--- src/rtl/fifo_16x8.sv ---
// fifo_16x8
//   Single-clock byte FIFO, 16 entries deep. It decouples a byte producer
//   from a byte consumer running in the same clock domain. Read data is
//   registered, so a popped byte appears on rdata_out after the clock edge
//   that accepts the read.
//
// Ports
//   clock_in    : system clock, all state updates on the rising edge
//   n_reset_in  : asynchronous active-low reset
//   write_in    : push request, sampled on the rising edge
//   wdata_in    : byte stored when a push is accepted
//   read_in     : pop request, sampled on the rising edge
//   rdata_out   : byte from the most recently accepted pop (held otherwise)
//   empty_out   : high while the FIFO holds no entries
//   full_out    : high while the FIFO holds 2**ADDR_WIDTH entries
module fifo_16x8 #(
  parameter int DATA_WIDTH = 8,
  parameter int ADDR_WIDTH = 4
) (
  input  logic                  clock_in,
  input  logic                  n_reset_in,
  input  logic                  write_in,
  input  logic [DATA_WIDTH-1:0] wdata_in,
  input  logic                  read_in,
  output logic [DATA_WIDTH-1:0] rdata_out,
  output logic                  empty_out,
  output logic                  full_out
);

  localparam int DEPTH = 2 ** ADDR_WIDTH;
  localparam logic [ADDR_WIDTH:0] COUNT_FULL = ADDR_WIDTH'(0) + (ADDR_WIDTH+1)'(DEPTH);

  logic [DATA_WIDTH-1:0] mem_q [DEPTH];

  logic [ADDR_WIDTH-1:0] wptr_q, wptr_d;
  logic [ADDR_WIDTH-1:0] rptr_q, rptr_d;
  logic [ADDR_WIDTH:0]   count_q, count_d;
  logic [DATA_WIDTH-1:0] rdata_q, rdata_d;

  logic wr_accept;
  logic rd_accept;

  // Flags come straight from the registered count, so they only move after
  // a clock edge or a reset.
  assign empty_out = (count_q == '0);
  assign full_out  = (count_q == COUNT_FULL);
  assign rdata_out = rdata_q;

  // A write into a full FIFO still goes through when a read frees a slot on
  // the same edge. A read is never accepted while empty, so a simultaneous
  // read+write on an empty FIFO is just a write.
  assign wr_accept = write_in & (~full_out | read_in);
  assign rd_accept = read_in & ~empty_out;

  // Next-state for pointers, count and registered read data. Pointers wrap
  // naturally at the top of the address range.
  always_comb begin
    wptr_d  = wptr_q;
    rptr_d  = rptr_q;
    count_d = count_q;
    rdata_d = rdata_q;

    if (wr_accept) begin
      wptr_d = wptr_q + 1'b1;
    end

    if (rd_accept) begin
      rptr_d  = rptr_q + 1'b1;
      rdata_d = mem_q[rptr_q];
    end

    case ({wr_accept, rd_accept})
      2'b10:   count_d = count_q + 1'b1;
      2'b01:   count_d = count_q - 1'b1;
      default: count_d = count_q;
    endcase
  end

  // Control state; reset empties the FIFO without touching storage.
  always_ff @(posedge clock_in or negedge n_reset_in) begin
    if (!n_reset_in) begin
      wptr_q  <= '0;
      rptr_q  <= '0;
      count_q <= '0;
      rdata_q <= '0;
    end else begin
      wptr_q  <= wptr_d;
      rptr_q  <= rptr_d;
      count_q <= count_d;
      rdata_q <= rdata_d;
    end
  end

  // Storage has no reset; only accepted writes touch it, so data presented
  // during a rejected write is never sampled.
  always_ff @(posedge clock_in) begin
    if (wr_accept) begin
      mem_q[wptr_q] <= wdata_in;
    end
  end

endmodule

--- config.mk ---
export PLATFORM = asap7
export DESIGN_NAME = fifo_16x8
export DESIGN_NICKNAME = d
export VERILOG_FILES = /design/src/rtl/fifo_16x8.sv
export SDC_FILE = /design/constraint.sdc
export NUM_CORES = 1
export LEC_CHECK = 0
export BUFFER_PORTS_ARGS = -buffer_cell BUFx2_ASAP7_75t_R
export CORE_UTILIZATION = 24
export CORNER = TC
export DETAILED_ROUTE_END_ITERATION = 10
export PLACE_DENSITY = 0.38
export SYNTH_ARGS = -nofsm -noshare
export SYNTH_HDL_FRONTEND = slang
export SYNTH_SLANG_ARGS = --single-unit
--- constraint.sdc ---
# times in ps, capacitances in fF
create_clock -name clock_in -period 400 [get_ports clock_in]
set_input_delay 0 -clock clock_in [delete_from_list [all_inputs] [get_ports clock_in]]
set_output_delay 0 -clock clock_in [all_outputs]
set_load 3 [all_outputs]
==> metrics.txt <==
run status finished, final reports clean; sink count of the clock tree 149; Logic pwr share 40.1%; Num CTS Buffers 17; final hold viol count 0; worst path cell trace AND5x1, NOR2x1, AND2x2, FAx1, INVx1, FAx1, AND3x1, AO21x1, XNOR2x2; global route overflow 0; Final TNS setup 0 ps; vertical die dimension 22.8 microns; Buf/Inv on CP 1; CTS max path bufs 2; most instantiated flip-flop cell in the synthesis netlist DFFHQNx1_ASAP7_75t_R; first-pass GRT wire length 3630 microns; quantity of I/O buffers inserted on ports 21; Cell variety after synth 36; crit path max-delay cell type DFFASRHQNx1_ASAP7_75t_R; clock insertion delay at the later pin of the skew report 86 ps; number of global-route vias before repair 5985; data required time of the critical path 467 ps; Syn Area/Cell 0.132 sq um; setup skew after layout 5.98 ps; delay of the slowest cell on the worst path 71 ps; relative contribution of the clock network to total power 17.9%; remaining antenna violation count after routing 0; fillcell total 1944; total vias in the final route 6592; length in cells of the worst reg-to-reg path 9; post-route DRC violation count 0; shortest clock period the worst path allows after layout 341 ps; Max Fclk 2.93 GHz; slew at the pin with the worst max-slew slack 177 ps; number of H-tree levels 4; Top Ports 22; antenna diode count 0; clock-pin slew reported for the worst setup and hold paths after clock tree synthesis 15 ps; number of cells upsized or downsized after cts 0; TritonCTS clock tree done; detailed-route wire length 2450 microns; Reg2Reg Setup Slack 59 ps; crit share post-route 85.2%; total stage count of the critical path 9; Area growth, synth to finish 9.37%; relative slew slack 44.8%; worst-path fanout max 5; total core area 424 sq um; placed wire-length estimate after detailed placement 1620 microns; Switching Share 33.3%; Setup WS post-layout 59.1 ps; Synth async-reset ratio 14.1%; WP data arrival 408 ps; crit path from count_q[2]$_DFFE_PN0P_; total net switching power 831 uW; vias per cell 6.76; worst setup slack before clock tree synthesis 59.9 ps; Crit. End Element flip-flop; die outline width 22.8 microns; overall track demand over capacity in global routing 5.91%; unrepaired setup endpoints after global routing false; Reg2Reg Launch Point count_q[2]$_DFFE_PN0P_; synthesis-stage register bit count 149; number of DRC markers in iteration 0 108; crit path launch type flip-flop; most frequent cell on the critical path FAx1_ASAP7_75t_R; cell leakage power 86.1 nW; cell area after layout 113 sq um; post-synthesis sequential area ratio 43.8%; portion of total power attributed to sequential cells 42.0%; number of max-slew violations in the final report 0; destination of the critical timing path count_q[3]$_DFFE_PN0P_; number of nets in the layout 824; number of cells produced by synthesis 781; power density cells 22100 nW/um^2; end of the worst register-to-register path count_q[3]$_DFFE_PN0P_; startpoint-to-endpoint class of the critical path reg -> reg; type of the tightest min-delay check in -> reg; cell type group with the largest total delay on the critical path simple AND/OR/NAND/NOR gates; count of maximum capacitance violations 0; wire per inst 2.51 microns; placer congestion estimate 0.546; internal power 1.67 mW; total die area 518 sq um; post-synthesis instance area 103 sq um; fraction of final layout cells sized beyond drive strength 1 24.8%; peak ir drop on the vdd network 0.00426 V; post-CTS setup repair buffer count 0; Starting Density 24.4%; cell at the root of the clock tree BUFx4_ASAP7_75t_R; Ys Warns 1; total setup violations reported at the end of the flow 0; Placement Rows 76; instance area at placement 105 sq um; pin count of the biggest net entering global routing 56; drt pass-1 iters 4
-- stage by stage --
stage               cells  total power, mW  util (%)  hold WS, ps
floorplan             801             1.94         -        -21.2
global placement      916             2.07      24.8         21.3
detailed placement    916             2.07      24.8         21.2
CTS                   975             2.52      26.6        0.280
global route          975             2.60      26.6        0.803
finish                975             2.50      26.6         3.31
-- registers in the layout, indices dropped and copies added, names as in the netlist --
register / flops
count_q: 5
mem_q: 128
wptr_q: 4
rptr_q: 4
rdata_out: 8
-- how the worst min path moves through the flow --
stage                                to  slack (ps)  cells past startpoint   startpoint
3_5_place_dp   rdata_out[7]$_DFFE_PN0P_          21                      1   n_reset_in
4_1_cts           mem_q[2][0]$_DFFE_PP_         0.3                      4  wdata_in[0]
6_report          mem_q[2][0]$_DFFE_PP_           3                      4  wdata_in[0]
2_1_floorplan    count_q[0]$_DFFE_PN0P_         -21                      0   n_reset_in
5_1_grt           mem_q[2][0]$_DFFE_PP_         0.8                      4  wdata_in[0]
3_3_place_gp   rdata_out[7]$_DFFE_PN0P_          21                      1   n_reset_in
-- logic make-up (layout without fill, tap and decap cells) --
logic type / Yosys count / in the layout / synth area share, %
simple gates: 254 / 254 / 21.8
compound gates: 242 / 242 / 24.4
flops: 149 / 149 / 43.8
buf+inv: 125 / 147 / 8.23
xor+xnor: 8 / 8 / 1.24
fa+ha+maj: 2 / 2 / 0.395
other cells: 1 / 21 / 0.0423
-- placed cells by master, fill, tap and decap left out, drive strengths merged, types with 33 or more instances in the layout --
cell / synthesis / final
AND2: 51 / 51
OA211: 33 / 33
NOR2: 90 / 90
DFFHQN: 128 / 128
BUF: 74 / 92
INV: 51 / 55
AO21: 134 / 134
NAND2: 72 / 72
OAI21: 38 / 38
-- worst min-delay path: cells and delay by family --
kind            cells  cell delay, ps
buf+inv             3              68
compound gates      1              32
-- synthesized netlist by cell type (all sizes together) (2+ instances only) --
library cell	number	area share [%]
AND2	51	4.4
AND3	18	1.5
AND4	6	0.59
AO21	134	11
AO221	12	1.7
AOI21	2	0.23
AOI211	2	0.34
AOI22	7	0.99
BUF	74	6.1
DFFASRHQN	21	7.7
DFFHQN	128	36
FA	2	0.40
INV	51	2.2
NAND2	72	6.1
NOR2	90	7.6
OA21	8	0.79
OA211	33	3.7
OAI21	38	4.3
OAI22	4	0.56
OR2	2	0.17
OR3	7	0.59
OR4	5	0.49
XNOR2	8	1.2
-- per-layer routing --
metal	global-route usage (%)	vias to the layer above	wire length, microns
M2	15.6	3777	1240
M6	0	0	0
M5	1.43	0	36
M3	10.8	159	1090
M1	-	2630	-
M4	1.15	26	70
M7	0	-	0
-- cell type report --
cell class	instances	area, sq um	area share (%)
timing repair buffer	64	5.02	4.44
tie	21	0.919	0.813
clock inverter	4	0.292	0.258
tap	152	4.43	3.92
multi-input combinational	506	49.5	43.8
clock buffer	28	5.32	4.71
inverter	51	2.25	1.99
sequential	149	45.3	40.1
-- power groups by stage --
| stage | Sequential (mW) | Clock (mW) | Combinational (mW) |
|---|---|---|---|
| CTS | 1.05 | 0.457 | 1.02 |
| detailed placement | 1.07 | 0 | 1.01 |
| finish | 1.05 | 0.447 | 1.00 |
| floorplan | 1.03 | 0 | 0.916 |
| global placement | 1.07 | 0 | 1.01 |
| global route | 1.07 | 0.469 | 1.07 |
-- repair_timing --
item | 4_1_cts | 5_1_grt
setup endpoints to repair | 0 | 0
hold buffers | 27 | 0
hold endpoints to repair | 156 | 0
(Power assumes the default switching activity.)
